--- src/rtl/pipelined_carry_select_addsub.sv ---
// pipelined_carry_select_addsub
// Two's-complement add/subtract split across STAGES registered stages. Each stage
// sums a run of SEG_W-bit segments (ripple for segment 0, carry-select elsewhere)
// and hands its carry to the next stage, under valid/ready flow control.
// Optional macro ODE_ADDSUB_SATURATE_EN clamps overflowing results to the signed limits.
module pipelined_carry_select_addsub #(
   parameter int WIDTH  = 20,
   parameter int SEG_W  = 2,
   parameter int STAGES = 2
) (
   input  logic             clk,
   input  logic             rst,
   input  logic             in_valid,
   output logic             in_ready,
   input  logic             sub,
   input  logic [WIDTH-1:0] in0,
   input  logic [WIDTH-1:0] in1,
   input  logic             cin,
   output logic             out_valid,
   input  logic             out_ready,
   output logic [WIDTH-1:0] sum,
   output logic             cout,
   output logic             v,
   output logic             zero
);

   localparam int NSEG = WIDTH / SEG_W;
   localparam int SPS  = (NSEG + STAGES - 1) / STAGES;

   logic [STAGES-1:0] valid_q, valid_d;
   logic [STAGES-1:0] carry_q, carry_d;
   logic [STAGES-1:0] advance;
   logic [WIDTH-1:0]  a_q [STAGES];
   logic [WIDTH-1:0]  a_d [STAGES];
   logic [WIDTH-1:0]  b_q [STAGES];
   logic [WIDTH-1:0]  b_d [STAGES];
   logic [WIDTH-1:0]  s_q [STAGES];
   logic [WIDTH-1:0]  s_d [STAGES];
   logic              v_q, v_d;
   logic              zero_q, zero_d;

   // A stage may move forward if it, or any stage after it, is empty, or the consumer takes the result
   always_comb begin
      logic full;
      full    = 1'b1;
      advance = '0;
      for (int k = 0; k < STAGES; k++) begin
         full = 1'b1;
         for (int j = k; j < STAGES; j++) begin
            full = full & valid_q[j];
         end
         advance[k] = ~full | out_ready;
      end
   end

   assign in_ready = ~rst & advance[0];

   // Per-stage arithmetic: pick up the stage inputs, sum this stage's segments, compute flags at the end
   always_comb begin
      logic             stg_v;
      logic             stg_c;
      logic             ov;
      logic [WIDTH-1:0] stg_a;
      logic [WIDTH-1:0] stg_b;
      logic [WIDTH-1:0] stg_s;
      logic [WIDTH-1:0] fin_s;
      logic [SEG_W-1:0] seg_a;
      logic [SEG_W-1:0] seg_b;
      logic [SEG_W:0]   r0;
      logic [SEG_W:0]   r1;
      int               prev;

      valid_d = valid_q;
      carry_d = carry_q;
      v_d     = v_q;
      zero_d  = zero_q;
      for (int k = 0; k < STAGES; k++) begin
         a_d[k] = a_q[k];
         b_d[k] = b_q[k];
         s_d[k] = s_q[k];
      end
      stg_v = 1'b0;
      stg_c = 1'b0;
      ov    = 1'b0;
      stg_a = '0;
      stg_b = '0;
      stg_s = '0;
      fin_s = '0;
      seg_a = '0;
      seg_b = '0;
      r0    = '0;
      r1    = '0;
      prev  = 0;

      for (int k = 0; k < STAGES; k++) begin
         prev = (k > 0) ? k - 1 : 0;
         if (k == 0) begin
            stg_v = in_valid & in_ready;
            stg_a = in0;
            stg_b = sub ? ~in1 : in1;
            stg_s = '0;
            stg_c = cin | sub;
         end else begin
            stg_v = valid_q[prev];
            stg_a = a_q[prev];
            stg_b = b_q[prev];
            stg_s = s_q[prev];
            stg_c = carry_q[prev];
         end

         for (int g = 0; g < NSEG; g++) begin
            if (g >= k * SPS && g < (k + 1) * SPS) begin
               if (g == 0) begin
                  for (int i = 0; i < SEG_W; i++) begin
                     stg_s[i] = stg_a[i] ^ stg_b[i] ^ stg_c;
                     stg_c    = (stg_a[i] & stg_b[i]) | (stg_c & (stg_a[i] ^ stg_b[i]));
                  end
               end else begin
                  seg_a = stg_a[g*SEG_W +: SEG_W];
                  seg_b = stg_b[g*SEG_W +: SEG_W];
                  r0    = {1'b0, seg_a} + {1'b0, seg_b};
                  r1    = {1'b0, seg_a} + {1'b0, seg_b} + {{SEG_W{1'b0}}, 1'b1};
                  stg_s[g*SEG_W +: SEG_W] = stg_c ? r1[SEG_W-1:0] : r0[SEG_W-1:0];
                  stg_c = stg_c ? r1[SEG_W] : r0[SEG_W];
               end
            end
         end

         ov = (stg_a[WIDTH-1] & stg_b[WIDTH-1] & ~stg_s[WIDTH-1]) |
              (~stg_a[WIDTH-1] & ~stg_b[WIDTH-1] & stg_s[WIDTH-1]);
`ifdef ODE_ADDSUB_SATURATE_EN
         fin_s = ov ? (stg_a[WIDTH-1] ? {1'b1, {(WIDTH-1){1'b0}}} : {1'b0, {(WIDTH-1){1'b1}}}) : stg_s;
`else
         fin_s = stg_s;
`endif

         if (advance[k]) begin
            valid_d[k] = stg_v;
            if (stg_v) begin
               a_d[k]     = stg_a;
               b_d[k]     = stg_b;
               s_d[k]     = (k == STAGES - 1) ? fin_s : stg_s;
               carry_d[k] = stg_c;
               if (k == STAGES - 1) begin
                  v_d    = ov;
                  zero_d = (fin_s == '0);
               end
            end
         end
      end
   end

   // Pipeline registers; synchronous reset empties every stage and clears the result
   always_ff @(posedge clk) begin
      if (rst) begin
         valid_q <= '0;
         carry_q <= '0;
         v_q     <= 1'b0;
         zero_q  <= 1'b0;
         for (int k = 0; k < STAGES; k++) begin
            a_q[k] <= '0;
            b_q[k] <= '0;
            s_q[k] <= '0;
         end
      end else begin
         valid_q <= valid_d;
         carry_q <= carry_d;
         v_q     <= v_d;
         zero_q  <= zero_d;
         for (int k = 0; k < STAGES; k++) begin
            a_q[k] <= a_d[k];
            b_q[k] <= b_d[k];
            s_q[k] <= s_d[k];
         end
      end
   end

   assign out_valid = valid_q[STAGES-1];
   assign sum       = s_q[STAGES-1];
   assign cout      = carry_q[STAGES-1];
   assign v         = v_q;
   assign zero      = zero_q;

endmodule

--- config.mk ---
export PLATFORM = ihp-sg13g2
export DESIGN_NAME = pipelined_carry_select_addsub
export DESIGN_NICKNAME = d
export VERILOG_FILES = /design/src/rtl/pipelined_carry_select_addsub.sv
export SDC_FILE = /design/constraint.sdc
export NUM_CORES = 1
export LEC_CHECK = 0
export BUFFER_PORTS_ARGS = -buffer_cell sg13g2_buf_1
export CAP_MARGIN = 15
export CELL_PAD_IN_SITES_DETAIL_PLACEMENT = 1
export CELL_PAD_IN_SITES_GLOBAL_PLACEMENT = 1
export CORE_ASPECT_RATIO = 0.75
export CORE_UTILIZATION = 36
export DETAILED_ROUTE_END_ITERATION = 7
export PLACE_DENSITY = 0.78
export SETUP_SLACK_MARGIN = 0.3
export SLEW_MARGIN = 40
export SYNTH_ARGS = -nofsm -noshare
export SYNTH_HDL_FRONTEND = slang
export SYNTH_SLANG_ARGS = --single-unit
--- constraint.sdc ---
create_clock -name clk -period 1.7 [get_ports clk]
set_input_delay 0.17 -clock clk [delete_from_list [all_inputs] [get_ports clk]]
set_output_delay 0.17 -clock clk [all_outputs]
set_load 0.05 [all_outputs]
--- ihp-sg13g2_excerpts/config.mk ---
# Excerpt of ihp-sg13g2/config.mk
# The design's config.mk overrides what is set with ?=.
export DONT_USE_CELLS += \
sg13g2_lgcp_1 \
sg13g2_sighold \
sg13g2_slgcp_1 \
sg13g2_dfrbp_2
export MIN_ROUTING_LAYER    ?= Metal2
export MAX_ROUTING_LAYER    ?= Metal5
--- ihp-sg13g2_excerpts/tech.lef ---
# Excerpt of ihp-sg13g2/lef/sg13g2_tech.lef
LAYER Metal2
  TYPE ROUTING ;
  DIRECTION VERTICAL ;
  PITCH 0.48 ;
  WIDTH 0.20 ;
END Metal2
LAYER Metal3
  TYPE ROUTING ;
  DIRECTION HORIZONTAL ;
  PITCH 0.42 ;
  WIDTH 0.20 ;
END Metal3
LAYER Metal4
  TYPE ROUTING ;
  DIRECTION VERTICAL ;
  PITCH 0.48 ;
  WIDTH 0.20 ;
END Metal4
LAYER Metal5
  TYPE ROUTING ;
  DIRECTION HORIZONTAL ;
  PITCH 0.42 ;
  WIDTH 0.20 ;
END Metal5
# Excerpt of ihp-sg13g2/lef/sg13g2_stdcell.lef
SITE CoreSite
  CLASS CORE ;
  SIZE 0.48 BY 3.78 ;
END CoreSite
--- ihp-sg13g2_excerpts/setRC.tcl ---
# Excerpt of ihp-sg13g2/setRC.tcl
# Resistance in kohm and capacitance in pF, per um of wire. Final timing uses extracted values instead.
set_layer_rc -layer Metal2 -resistance 2.53519E-03 -capacitance 1.69121E-04
set_layer_rc -layer Metal3 -resistance 1.54329E-03 -capacitance 1.82832E-04
set_layer_rc -layer Metal4 -resistance 6.31424E-04 -capacitance 1.66454E-04
set_layer_rc -layer Metal5 -resistance 6.84051E-04 -capacitance 8.57431E-05
set_wire_rc -signal -resistance 2.07259E-03 -capacitance 1.73072E-04
set_wire_rc -clock -resistance 2.48603E-03 -capacitance 1.44812E-04
--- ihp-sg13g2_excerpts/cells.lib ---
/* An excerpt, not the whole library; the values are those that the flow read. Cells: for some kinds
   of gate, the type with the most total area after synthesis of run 1. Some cells of the worst
   setup path after layout of run 1 are included. Delay tables are given for some arcs of that path,
   cut to the rows and columns near its slews and loads. Of an arc's conditions, only those that set
   its delay on the path are kept. The other tables are samples, cut to their first index points.
   Other cells, attributes and tables are omitted. */
/* ihp-sg13g2/lib/sg13g2_stdcell_typ_1p20V_25C.lib */
library (sg13g2_stdcell_typ_1p20V_25C) {
  delay_model : table_lookup;
  capacitive_load_unit (1,pf);
  leakage_power_unit : "1pW";
  time_unit : "1ns";
  voltage_unit : "1V";
  nom_temperature : 25;
  nom_voltage : 1.2;
  operating_conditions (sg13g2_stdcell_typ_1p20V_25C) {
    process : 1;
    temperature : 25;
    voltage : 1.2;
  }
  power_lut_template (POWER_7x7ds1) {
    variable_1 : input_transition_time;
    variable_2 : total_output_net_capacitance;
  }
  lu_table_template (TIMING_DELAY_7x7ds1) {
    variable_1 : input_net_transition;
    variable_2 : total_output_net_capacitance;
  }
  power_lut_template (passive_POWER_7x1ds1) {
    variable_1 : input_transition_time;
  }
  cell (sg13g2_a21oi_1) {
    area : 9.072;
    cell_leakage_power : 114.477;
    pin (Y) {
      direction : "output";
      function : "!((A1*A2)+B1)";
      max_capacitance : 0.3;
    }
    pin (A1) {
      direction : "input";
      capacitance : 0.00301392;
    }
    pin (A2) {
      direction : "input";
      capacitance : 0.00304949;
    }
    pin (B1) {
      direction : "input";
      capacitance : 0.00287829;
    }
  }
  cell (sg13g2_a221oi_1) {
    area : 14.5152;
    pin (Y) {
      direction : "output";
      function : "!((A1*A2)+(B1*B2)+C1)";
      max_capacitance : 0.3;
      timing () {
        related_pin : "A2";
        timing_sense : negative_unate;
        timing_type : combinational;
        when : "(A1 * B1 * !B2 * !C1)";
        cell_rise (TIMING_DELAY_7x7ds1) {
          index_1 ("0.0186, 0.0966");
          index_2 ("0.001, 0.0234, 0.039");
          values ( \
            "0.118621, 0.318279, 0.455509", \
            "0.148888, 0.349803, 0.48724" \
          );
        }
      }
    }
    pin (A1) {
      direction : "input";
      capacitance : 0.00296655;
    }
    pin (A2) {
      direction : "input";
      capacitance : 0.00300247;
    }
    pin (B1) {
      direction : "input";
      capacitance : 0.00292453;
    }
    pin (B2) {
      direction : "input";
      capacitance : 0.00302059;
    }
    pin (C1) {
      direction : "input";
      capacitance : 0.0028559;
    }
  }
  cell (sg13g2_buf_16) {
    area : 45.36;
    pin (X) {
      direction : "output";
      function : "A";
      max_capacitance : 4.8;
      timing () {
        related_pin : "A";
        timing_sense : positive_unate;
        timing_type : combinational;
        cell_fall (TIMING_DELAY_7x7ds1) {
          index_1 ("0.0186, 0.0966");
          index_2 ("0.001, 0.3744");
          values ( \
            "0.0631229, 0.12956", \
            "0.100157, 0.167888" \
          );
        }
      }
    }
    pin (A) {
      direction : "input";
      capacitance : 0.0170499;
    }
  }
  cell (sg13g2_dfrbpq_1) {
    area : 48.9888;
    cell_leakage_power : 510.516;
    pin (Q) {
      direction : "output";
      function : "IQ";
      max_capacitance : 0.3;
    }
    pin (CLK) {
      direction : "input";
      capacitance : 0.00276968;
      internal_power () {
        rise_power (passive_POWER_7x1ds1) {
          index_1 ("0.0186, 0.0966");
          values ( \
            "0.0110468, 0.0106605" \
          );
        }
      }
    }
    pin (D) {
      direction : "input";
      capacitance : 0.00141962;
    }
    pin (RESET_B) {
      direction : "input";
      capacitance : 0.00508666;
    }
    ff (IQ,IQN) {
      clear : "RESET_B'";
      clocked_on : "CLK";
      next_state : "D";
    }
  }
  cell (sg13g2_nand2_1) {
    area : 7.2576;
    cell_leakage_power : 81.2456;
    pin (Y) {
      direction : "output";
      function : "!(A*B)";
      max_capacitance : 0.3;
    }
    pin (A) {
      direction : "input";
      capacitance : 0.00288593;
    }
    pin (B) {
      direction : "input";
      capacitance : 0.00297812;
    }
  }
  cell (sg13g2_nand2b_2) {
    area : 14.5152;
    pin (Y) {
      direction : "output";
      function : "!(!A_N*B)";
      max_capacitance : 0.6;
      timing () {
        related_pin : "A_N";
        timing_sense : positive_unate;
        timing_type : combinational;
        cell_fall (TIMING_DELAY_7x7ds1) {
          index_1 ("0.0186, 0.0966");
          index_2 ("0.001, 0.0468, 0.078");
          values ( \
            "0.0842136, 0.188233, 0.254974", \
            "0.122387, 0.226631, 0.293458" \
          );
        }
      }
    }
    pin (A_N) {
      direction : "input";
      capacitance : 0.00219968;
    }
    pin (B) {
      direction : "input";
      capacitance : 0.00561566;
    }
  }
  cell (sg13g2_nor4_2) {
    area : 21.7728;
    pin (Y) {
      direction : "output";
      function : "!(A+B+C+D)";
      max_capacitance : 0.6;
      timing () {
        related_pin : "D";
        timing_sense : negative_unate;
        timing_type : combinational;
        cell_fall (TIMING_DELAY_7x7ds1) {
          index_1 ("0.0186, 0.0966, 0.174");
          index_2 ("0.001, 0.0468");
          values ( \
            "0.023581, 0.0761434", \
            "0.047281, 0.122949", \
            "0.0596324, 0.158041" \
          );
        }
      }
    }
    pin (A) {
      direction : "input";
      capacitance : 0.00575888;
    }
    pin (B) {
      direction : "input";
      capacitance : 0.00571716;
    }
    pin (C) {
      direction : "input";
      capacitance : 0.00567206;
    }
    pin (D) {
      direction : "input";
      capacitance : 0.00553397;
    }
  }
  cell (sg13g2_o21ai_1) {
    area : 9.072;
    cell_leakage_power : 126.64;
    pin (Y) {
      direction : "output";
      function : "!((A1+A2)*B1)";
      max_capacitance : 0.3;
    }
    pin (A1) {
      direction : "input";
      capacitance : 0.00337155;
    }
    pin (A2) {
      direction : "input";
      capacitance : 0.0033406;
    }
    pin (B1) {
      direction : "input";
      capacitance : 0.00320963;
    }
  }
  cell (sg13g2_or4_1) {
    area : 14.5152;
    pin (X) {
      direction : "output";
      function : "(A+B+C+D)";
      max_capacitance : 0.3;
      timing () {
        related_pin : "B";
        timing_sense : positive_unate;
        timing_type : combinational;
        cell_fall (TIMING_DELAY_7x7ds1) {
          index_1 ("0.0186, 0.0966");
          index_2 ("0.0234, 0.039, 0.0648");
          values ( \
            "0.268258, 0.309495, 0.371542", \
            "0.294941, 0.336359, 0.39829" \
          );
        }
      }
      timing () {
        related_pin : "D";
        timing_sense : positive_unate;
        timing_type : combinational;
        cell_fall (TIMING_DELAY_7x7ds1) {
          index_1 ("0.0186, 0.0966, 0.174");
          index_2 ("0.001, 0.0234, 0.039");
          values ( \
            "0.140717, 0.227439, 0.269335", \
            "0.166576, 0.253652, 0.295168", \
            "0.190548, 0.278023, 0.319844" \
          );
        }
      }
    }
    pin (A) {
      direction : "input";
      capacitance : 0.00258785;
    }
    pin (B) {
      direction : "input";
      capacitance : 0.00249715;
    }
    pin (C) {
      direction : "input";
      capacitance : 0.00246439;
    }
    pin (D) {
      direction : "input";
      capacitance : 0.00238229;
    }
  }
  cell (sg13g2_xnor2_1) {
    area : 14.5152;
    cell_leakage_power : 194.767;
    pin (Y) {
      direction : "output";
      function : "!(A^B)";
      max_capacitance : 0.3;
      internal_power () {
        related_pin : "B";
        rise_power (POWER_7x7ds1) {
          index_1 ("0.0186, 0.0966");
          index_2 ("0.001, 0.0234");
          values ( \
            "0.00795466, 0.0079216", \
            "0.00761747, 0.00777512" \
          );
        }
      }
    }
    pin (A) {
      direction : "input";
      capacitance : 0.00562179;
    }
    pin (B) {
      direction : "input";
      capacitance : 0.00508831;
    }
  }
}
* Yosys cells after proc, flatten, opt, wreduce, memory -nomap -nowiden
Memory sizes are Yosys's and may differ from the RTL's.
Cells that the tools add are included.
Widths: inputs -> output; s select.
** Word-level totals
- Register bits :: 6
- Bits in writable memories :: 120
- Input port bits :: 46
- Output and inout port bits :: 25
- Memories :: 3
** Memories
- a_q :: words 2, width 20, rd ports 1, clocked after Yosys merged registers in 0, wr ports 2, RTL line 33 : logic [WIDTH-1:0] a_q [STAGES];
- b_q :: words 2, width 20, rd ports 1, clocked after Yosys merged registers in 0, wr ports 2, RTL line 35 : logic [WIDTH-1:0] b_q [STAGES];
- s_q :: words 2, width 20, rd ports 2, clocked after Yosys merged registers in 0, wr ports 2, RTL line 37 : logic [WIDTH-1:0] s_q [STAGES];
** Cells by class
- Add/sub/neg operators :: 18
- Equality and inequality tests :: 2
- Mux-type cells :: 40
- Bitwise logic cells :: 34
- Reductions and logical operators :: 4
** Operators with widths (number)
- $mux 20 :: 19
- $add 2x2->3 :: 9
- $add 3x1->3 const B :: 9
- $logic_not 20->1 :: 1
- $not 20->20 :: 1
- $mux 2 :: 9
- $mux 1 :: 12
- $or 1x1->1 :: 12
- $and 1x1->1 :: 11
- $not 1->1 :: 6
- $reduce_and 2->1 :: 2
- $xor 1x1->1 :: 4
- $reduce_and 3->1 :: 1
- $ne 2x2->1 const B :: 1
- $ne 1x1->1 const B :: 1

* Longest topological paths before layout
Gate-level depths: netlist of run 1.
- Depth in word-level cells :: 14
- Gate-level depth with buffers :: 12

* Worst setup path after synthesis of run 1
OpenSTA, ideal clock, no wires.
- Path kind :: input to register
- From :: input port sub
- To :: register carry_q[0]
- Setup time :: 117 ps
- Data arrival time :: 1663 ps
- Slack :: -80 ps
- Stages :: 11
- Buffers on the path :: 1
- Cells stage by stage :: nand2b_2 > a221oi_1 > nor4_1 > or4_1 > a21oi_2 > a22oi_1 > or4_1 > buf_4 > or2_1 > a221oi_1 > a21o_1
** On the way
- Word-level cells in the longest chain between the ends :: 10
** RTL lines
- start, declared :: RTL line 15 : input logic sub,
- branches (longest 9 deep; another with $add 2x2->3)
- $mux 1 * :: RTL line 124 : stg_c = stg_c ? r1[SEG_W] : r0[SEG_W];
- end signal, assigned :: RTL line 167 : carry_q <= carry_d;
- end, declared :: RTL line 31 : logic [STAGES-1:0] carry_q, carry_d;
Mark *: on every way between the ends.
A chain may end at the register's enable or synchronous reset.

* Worst setup path after layout of run 1
- From :: input port in1[1]
- To :: register carry_q[0]
** On the way
- Word-level cells in the longest chain between the ends :: 9
** RTL lines
- start, declared :: RTL line 17 : input logic [WIDTH-1:0] in1,
- $not 20->20 :: RTL line 100 : stg_b = sub ? ~in1 : in1;
- $mux 20 * :: RTL line 100
- $xor 1x1->1 :: RTL line 116 : stg_c = (stg_a[i] & stg_b[i]) | (stg_c & (stg_a[i] ^ stg_b[i]));
- $and 1x1->1 :: RTL line 116
- $or 1x1->1 * :: RTL line 116
- $mux 1 * (4 in series) :: RTL line 124
Every way passes the cells marked *; elsewhere a longest branch is shown, timed or not.

* The excerpt's cells in the synthesized netlist of run 1
** Instances and area
- dfrbpq_1 :: number 56, area 2743.4 µm²
- xnor2_1 :: number 37, area 537.1 µm²
- nand2_1 :: number 67, area 486.3 µm²
- o21ai_1 :: number 45, area 408.2 µm²
- a21oi_1 :: number 43, area 390.1 µm²
- a221oi_1 :: number 3, area 43.5 µm²
- or4_1 :: number 3, area 43.5 µm²
- nor4_2 :: number 1, area 21.8 µm²
- nand2b_2 :: number 1, area 14.5 µm²
- types not in the excerpt (24) :: number 232, area 2225.9 µm²
- total :: number 488, area 6914.3 µm²

* Worst setup path after layout of run 1, arc by arc
Loads are pin plus wire capacitance. Wire resistance can move a delay away from a plain table lookup.
** Launch
- Path kind :: input to register
- Input arrival :: 0.1700 ns
** Arc by arc
- buf_16 :: pins A -> X, edges fall -> fall, input wire delay 0.0003 ns, slew at the input 0.0007 ns, load 0.0295 pF, arc delay 0.0595 ns, output arrival 0.2299 ns
- buf_16 :: pins A -> X, edges fall -> fall, input wire delay 0.0007 ns, slew at the input 0.0208 ns, load 0.0112 pF, arc delay 0.0660 ns, output arrival 0.2965 ns
- nand2b_2 :: pins A_N -> Y, edges fall -> fall, input wire delay 0.0000 ns, slew at the input 0.0182 ns, load 0.0130 pF, arc delay 0.1113 ns, output arrival 0.4078 ns
- a22oi_1 :: pins B2 -> Y, edges fall -> rise, input wire delay 0.0000 ns, slew at the input 0.0519 ns, load 0.0063 pF, arc delay 0.0926 ns, output arrival 0.5005 ns
- buf_2 :: pins A -> X, edges rise -> rise, input wire delay 0.0001 ns, slew at the input 0.0935 ns, load 0.0254 pF, arc delay 0.1297 ns, output arrival 0.6303 ns
- buf_1 :: pins A -> X, edges rise -> rise, input wire delay 0.0002 ns, slew at the input 0.0628 ns, load 0.0084 pF, arc delay 0.0904 ns, output arrival 0.7210 ns
- nor4_2 :: pins D -> Y, edges rise -> fall, input wire delay 0.0001 ns, slew at the input 0.0442 ns, load 0.0113 pF, arc delay 0.0448 ns, output arrival 0.7660 ns
- or4_1 :: pins D -> X, edges fall -> fall, input wire delay 0.0000 ns, slew at the input 0.0526 ns, load 0.0151 pF, arc delay 0.2065 ns, output arrival 0.9725 ns
- a21oi_2 :: pins A1 -> Y, edges fall -> rise, input wire delay 0.0004 ns, slew at the input 0.0815 ns, load 0.0142 pF, arc delay 0.1035 ns, output arrival 1.0764 ns
- a22oi_1 :: pins A2 -> Y, edges rise -> fall, input wire delay 0.0003 ns, slew at the input 0.0903 ns, load 0.0039 pF, arc delay 0.0891 ns, output arrival 1.1657 ns
- or4_1 :: pins B -> X, edges fall -> fall, input wire delay 0.0000 ns, slew at the input 0.0689 ns, load 0.0300 pF, arc delay 0.3028 ns, output arrival 1.4686 ns
- or2_1 :: pins B -> X, edges fall -> fall, input wire delay 0.0004 ns, slew at the input 0.1233 ns, load 0.0036 pF, arc delay 0.1334 ns, output arrival 1.6024 ns
- a221oi_1 :: pins A2 -> Y, edges fall -> rise, input wire delay 0.0000 ns, slew at the input 0.0315 ns, load 0.0038 pF, arc delay 0.1491 ns, output arrival 1.7515 ns
- a21o_1 :: pins A1 -> X, edges rise -> rise, input wire delay 0.0000 ns, slew at the input 0.1191 ns, load 0.0021 pF, arc delay 0.1275 ns, output arrival 1.8790 ns
** End of the path
- Data arrival time :: 1.8790 ns
- Data required time :: 1.7631 ns
- Slack :: -0.1159 ns

==> reports/metrics.yaml, run 1 <==
routed-via-count: 3590
core_sq_um: 18670
timing.final.crit_share_pct: 106.8
synthTopCellsByArea: "dfrbpq_1, xnor2_1, nand2_1"
drt_first_pass_iters: 4
die_y_um: 155.0
crit_path_max_fanout: 7
arrival_ns: 1.88
cts_tree: "built"
routedWlPerCell_um: 23.68
clkPwrFrac_pct: 22.9
rsz0062_at_grt: "yes"
cts-root-buf: "buf_8"
wirelength_um: 15650
final.setup_skew_ns: 0.006780
grt_usage_pct: 6.958
outcome: "complete, but fails checks"
cts.sinks: 56
yosys.area.top_type: "dfrbpq_1"
hold_violations: 0
ant_nets: 0
synth_area_sq_um: 6915
netlist.area_leader.share_pct: 39.68
timing.rr.start: "a_q[0][10]$_SDFFCE_PN0P_"
ys_ff_latch: 56
crit_chain: "buf_16, buf_16, nand2b_2, a22oi_1, buf_2, buf_1, nor4_2, or4_1, a21oi_2, a22oi_1, or4_1, or2_1, a221oi_1, a21o_1"
cts_buffers: 9
postPlaceCellArea_sq_um: 7889
synth_cells: 488
worst_path_max_delay_cell: "or4_1"
grt_max_degree: 9
yosysSeqAreaShare_pct: 39.68
dp_hpwl_um: 12130
clock.fmax_mhz: 550.7
r2r_setup_slack_ns: 0.14
hold_path_end: "a_q[0][16]$_SDFFCE_PN0P_"
worstPathRequired_ns: 1.76
wl_metal2_um: 8291
nNetsFinal: 702
critPathMaxStageDelay_ns: 0.30
power-per-cell-area_nw_per_um2: 392.4
yosysUniqueCellTypes: 33
route.metal3.wl_um: 7160
routabilityCongestion: 0.5017
dominantRegCellSynth: "dfrbpq_1"
drv_cap: 0
total_leakage_power_nw: 597.3
metal4_length_um: 201
crit_buf_inv: 4
via_per_inst: 5.431
drtIter0Drc: 115
ir_drop_v: 0.005839
grt_overflow_total: 0
power_switching_w: 0.0007670
worst_slew_pin_slew_ns: 0.2542
ys.warnings.count: 1
rr_worst_depth: 10
drc_errors: 0
min_path_type: "in -> reg"
slew_violations: 0
clock_latency_ns: 0.18
diodes: 0
violations: "setup timing"
htree_levels: 3
die_w_um: 195.0
sequentialPowerShare_pct: 58.1
syn_avg_cell_area_sq_um: 14.17
syn_to_final_growth_pct: 25.16
max_slew_margin_pct: 89.86
dieArea_sq_um: 30230
fin_crit_ns: 1.816
crit_family: "simple AND/OR/NAND/NOR gates"
hp-start: "in0[16]"
ioPinCount: 71
rows: 31
timing.rr.end: "zero$_SDFFE_PP0P_"
post-route-util_pct: 46.35
port_buffers: 70
final_area_sq_um: 8655
clkSlewWorstSetupHoldPaths_ns: 0.04
worstSetupPathType: "in -> reg"
drive_gt1_share_pct: 10.29
drv_fanout: 0
combPwrFrac_pct: 18.9
n_tap_cell: 0
start_kind: "input pin"
grt_pass1_wl_um: 24700
intPower_w: 0.002628
setup_slack_ns: -0.1159
antenna_found_initial: 0
grt_pass1_vias: 3954
p_sw_share_pct: 22.59
end_kind: "flop"
final-setup-viol-count: 4
whs_path_depth: 3
start_util_pct: 37.03
clockBufferDepth: 2
==> registers in the layout (all words and copies together), names as in the netlist <==
| name | cells |
|---|---|
| zero | 1 |
| s_q | 30 |
| b_q | 10 |
| valid_q | 2 |
| v | 1 |
| carry_q | 2 |
| a_q | 10 |
==> worst max-delay path by stage <==
stage	startpoint	endpoint	cells after the start
final	in1[1]	carry_q[0]$_SDFFE_PP0P_	14
after global routing	in1[1]	carry_q[0]$_SDFFE_PP0P_	13
after CTS	in1[1]	carry_q[0]$_SDFFE_PP0P_	12
after detailed placement	sub	carry_q[0]$_SDFFE_PP0P_	12
after global placement	sub	carry_q[0]$_SDFFE_PP0P_	12
after floorplan	sub	carry_q[0]$_SDFFE_PP0P_	11
==> repair_timing <==
| item | CTS | global route |
|---|---|---|
| endpoints found under the setup margin | 13 | 23 |
| pin swaps | 30 | 20 |
| setup buffers | 21 | 9 |
| resized for setup | 23 | 25 |
| hold buffers | 0 | 0 |
==> layer usage <==
metal   track usage [%]  share of wire (%)
Metal5                0                  0
Metal4                0                1.3
Metal3            11.38                 46
Metal2            17.14                 53
==> synth_stat cells (2+ instances only) <==
library cell  count
and2_1            7
o21ai_1          45
nor4_1            9
a21oi_1          43
nand3b_1         23
a22oi_1          10
dfrbpq_1         56
a21o_1            6
or4_1             3
buf_1            53
nor3_1           10
nand2b_1         20
nor2b_1           4
xnor2_1          37
inv_1            10
mux2_1            4
a221oi_1          3
nand2_1          67
buf_4             2
xor2_1           19
or2_1             7
nor2_1           35
nand3_1           4
or3_1             2
==> metrics by stage <==
stage	hold slack [ns]	setup TNS, ns	setup slack (ns)	total power [W]	instances
after global placement	0.2824	-0.5867	-0.2135	0.002543	615
after CTS	0.1275	-0.05083	-0.04015	0.003394	652
after floorplan	0.2645	-0.09196	-0.06842	0.002401	543
final	0.1428	-0.2145	-0.1159	0.003396	661
after detailed placement	0.2902	-1.069	-0.3215	0.002571	615
after global routing	0.1296	-0.5690	-0.1808	0.003557	661
==> kinds of logic after synthesis <==
| family | synth area share, % |
|---|---|
| AND/OR/NAND/NOR | 25.27 |
| AO/OA/AOI/OAI | 15.27 |
| buffers and inverters | 6.875 |
| XOR/XNOR | 11.76 |
| flip-flops | 39.68 |
| multiplexers | 1.050 |
| other | 0.1050 |
==> power groups by stage <==
stage	clock network (W)	registers, W	logic [W]
floorplan	0	0.00197	0.000432
global placement	0	0.00199	0.000554
detailed placement	0	0.00199	0.000576
CTS	0.000804	0.00198	0.000614
global route	0.000857	0.00198	0.000716
finish	0.000778	0.00197	0.000643
==> cell usage in the layout (no fill, tap or decap), types with 10 or more instances in the layout <==
cell type and instances:
buf_1 141, nand2_1 61, tiehi 56, dfrbpq_1 54, o21ai_1 45, xnor2_1 37
a21oi_1 35, nor2_1 32, nand3b_1 23, nand2b_1 19, xor2_1 19, buf_2 16
buf_8 13, a22oi_1 10
==> tightest hold or removal path: stages <==
cell and delay (ns):
buf_1 0.05, nand2_1 0.03, o21ai_1 0.04
==> final cells by class <==
| class | count | area (sq um) |
|---|---|---|
| clock buffers | 16 | 263.1 |
| flip-flops and latches | 56 | 2747 |
| multi-input cells | 365 | 3857 |
| fillers | 1387 | 10020 |
| tie cells | 56 | 406.4 |
| repair buffers | 157 | 1317 |
| inverters | 11 | 63.50 |
No activity file was read; power rests on OpenSTA's default activity.
==> run 2, diff against run 1 <==
--- a/config.mk
+++ b/config.mk
@@ -13,6 +13,7 @@
 export CORE_UTILIZATION = 36
 export DETAILED_ROUTE_END_ITERATION = 7
 export PLACE_DENSITY = 0.78
+export REMOVE_ABC_BUFFERS = 1
 export SETUP_SLACK_MARGIN = 0.3
 export SLEW_MARGIN = 40
 export SYNTH_ARGS = -nofsm -noshare
==> run 2 against run 1 <==
Net effect: the run still ends with setup timing unresolved; first-iteration DRC count up 55%; sequential power about the same; combinational power up 3%; clock power down 9.5%; global-route usage up 0.19 points; worst hold slack better by 0.0056 ns; count of clock-buffer cells in the layout down 7; wire length up 2.2%; critical path depth up 3; via count up 2.5%; largest power group unchanged; highest routed layer unchanged.
==> reports/metrics.yaml, run 2 (synthesized netlist as in run 1, its figures left out) <==
rsz0062_at_grt: "yes"
via_per_inst: 5.481
crit_path_max_fanout: 3
rows: 31
ioPinCount: 71
drc_errors: 0
p_sw_share_pct: 22.29
hold_buffers: 0
routed-via-count: 3678
start_kind: "flop"
outcome: "complete, but fails checks"
min_path_type: "in -> reg"
rr_worst_depth: 17
reg_top3: "s_q (30), a_q (10), b_q (10)"
power-per-cell-area_nw_per_um2: 382.2
n_tap_cell: 0
nNetsFinal: 719
grt_usage_pct: 7.152
clockBufferDepth: 2
diodes: 0
die_w_um: 195.0
max_slew_margin_pct: 83.88
worstPathRequired_ns: 1.75
drv_fanout: 0
routedWlPerCell_um: 23.84
violations: "setup timing"
clkSlewWorstSetupHoldPaths_ns: 0.03
final.setup_skew_ns: 0.002982
ir_drop_v: 0.006559
wirelength_um: 16000
largest_reg_flops: 30
syn_to_final_growth_pct: 26.24
final_area_sq_um: 8729
final-setup-viol-count: 4
worstSetupPathType: "reg -> reg"
intPower_w: 0.002592
antenna_found_initial: 0
grt_overflow_total: 0
grt_pass1_wl_um: 25520
start_util_pct: 37.03
drt_first_pass_iters: 4
clock_latency_ns: 0.18
grt_max_degree: 9
final_common_cell: "buf_1"
setup_slack_ns: -0.1088
drv_cap: 0
drtIter0Drc: 178
final_cell_mix: "buf_1, nand2_1, tiehi"
port_buffers: 70
drive_gt1_share_pct: 11.03
ant_nets: 0
grt_pass1_vias: 3885
fin_setup_tns_ns: -0.2552
clkPwrFrac_pct: 21.1
timing.final.crit_share_pct: 106.4
total_leakage_power_nw: 588.7
dieArea_sq_um: 30230
htree_levels: 3
fin_crit_ns: 1.809
core_sq_um: 18670
clock.fmax_mhz: 552.9
cts_buffers: 9
sequentialPowerShare_pct: 59.1
largest-register: "s_q"
die_y_um: 155.0
whs_path_depth: 3
end_kind: "flop"
setup.worst_path.start: "a_q[0][10]$_SDFFCE_PN0P_"
cts-root-buf: "buf_8"
postPlaceCellArea_sq_um: 7972
hold_violations: 0
combPwrFrac_pct: 19.8
timing.rr.start: "a_q[0][10]$_SDFFCE_PN0P_"
cts.sinks: 56
routabilityCongestion: 0.5193
arrival_ns: 1.86
power_switching_w: 0.0007436
worst_slew_pin_slew_ns: 0.4041
dp_hpwl_um: 12380
hp-start: "in0[13]"
slew_violations: 0
cts_tree: "built"
hold-worst-slack_ns: 0.1483
-- run 2: changes by cell type in the layout (fill, tap and decap cells not counted), sizes merged --
cell / delta
buf: +10
-- run 2: power by group through the flow --
| stage | logic, W | registers [W] | clock network [W] |
|---|---|---|---|
| detailed placement | 0.000588 | 0.00199 | 0 |
| floorplan | 0.000328 | 0.00202 | 0 |
| global route | 0.000731 | 0.00198 | 0.000778 |
| CTS | 0.000632 | 0.00197 | 0.000727 |
| finish | 0.000661 | 0.00197 | 0.000704 |
| global placement | 0.000562 | 0.00198 | 0 |
-- run 2: final cells by class --
cell class | count | area (sq um)
Fill cell | 1389 | 9945
Sequential cell | 56 | 2747
Timing Repair Buffer | 174 | 1444
Inverter | 11 | 61.69
Multi-Input combinational cell | 365 | 3857
Tie cell | 56 | 406.4
Clock buffer | 9 | 212.3
-- run 2: routing by layer --
metal   wire length, um  up-vias  track usage (%)
Metal1                -     1974                -
Metal2             9155     1651            19.45
Metal3             6596       53            10.32
Metal4              244        0                0
Metal5                0        -                0
-- run 2: metrics by stage --
step / power [W] / util, % / worst slack, ns / cells
floorplan: 0.002348 / - / -0.4082 / 488
global placement: 0.002545 / 42.69 / -0.2442 / 633
detailed placement: 0.002575 / 42.69 / -0.3773 / 633
CTS: 0.003330 / 45.87 / 0.001768 / 665
global route: 0.003489 / 46.75 / -0.1912 / 671
finish: 0.003337 / 46.75 / -0.1088 / 671
-- run 2: repair_timing --
item	4_1_cts	5_1_grt
gates cloned	0	0
setup buffers	23	6
setup endpoints to repair	14	21
pin swaps	30	17
gates resized for setup	32	25
-- run 2: worst max-delay path: stages, from the launching register on --
cell and delay [ns]:
dfrbpq_2 0.19, o21ai_1 0.12, buf_1 0.10, buf_1 0.07, buf_1 0.07, buf_1 0.07
buf_1 0.08, buf_1 0.07, buf_1 0.07, buf_1 0.08, buf_1 0.07, buf_1 0.08
buf_2 0.08, a21oi_2 0.06, nor2_2 0.07, nand3_1 0.14, or4_1 0.19, o21ai_1 0.08
-- run 2: path summary, 6_finish.rpt --
path                                                 end  slack (ns)
worst max-delay path                   zero$_SDFFE_PP0P_       -0.11
worst min-delay path            a_q[0][13]$_SDFFCE_PN0P_        0.15
worst max register to register         zero$_SDFFE_PP0P_       -0.11
worst min register to register   s_q[0][37]$_SDFFE_PP0P_        0.29
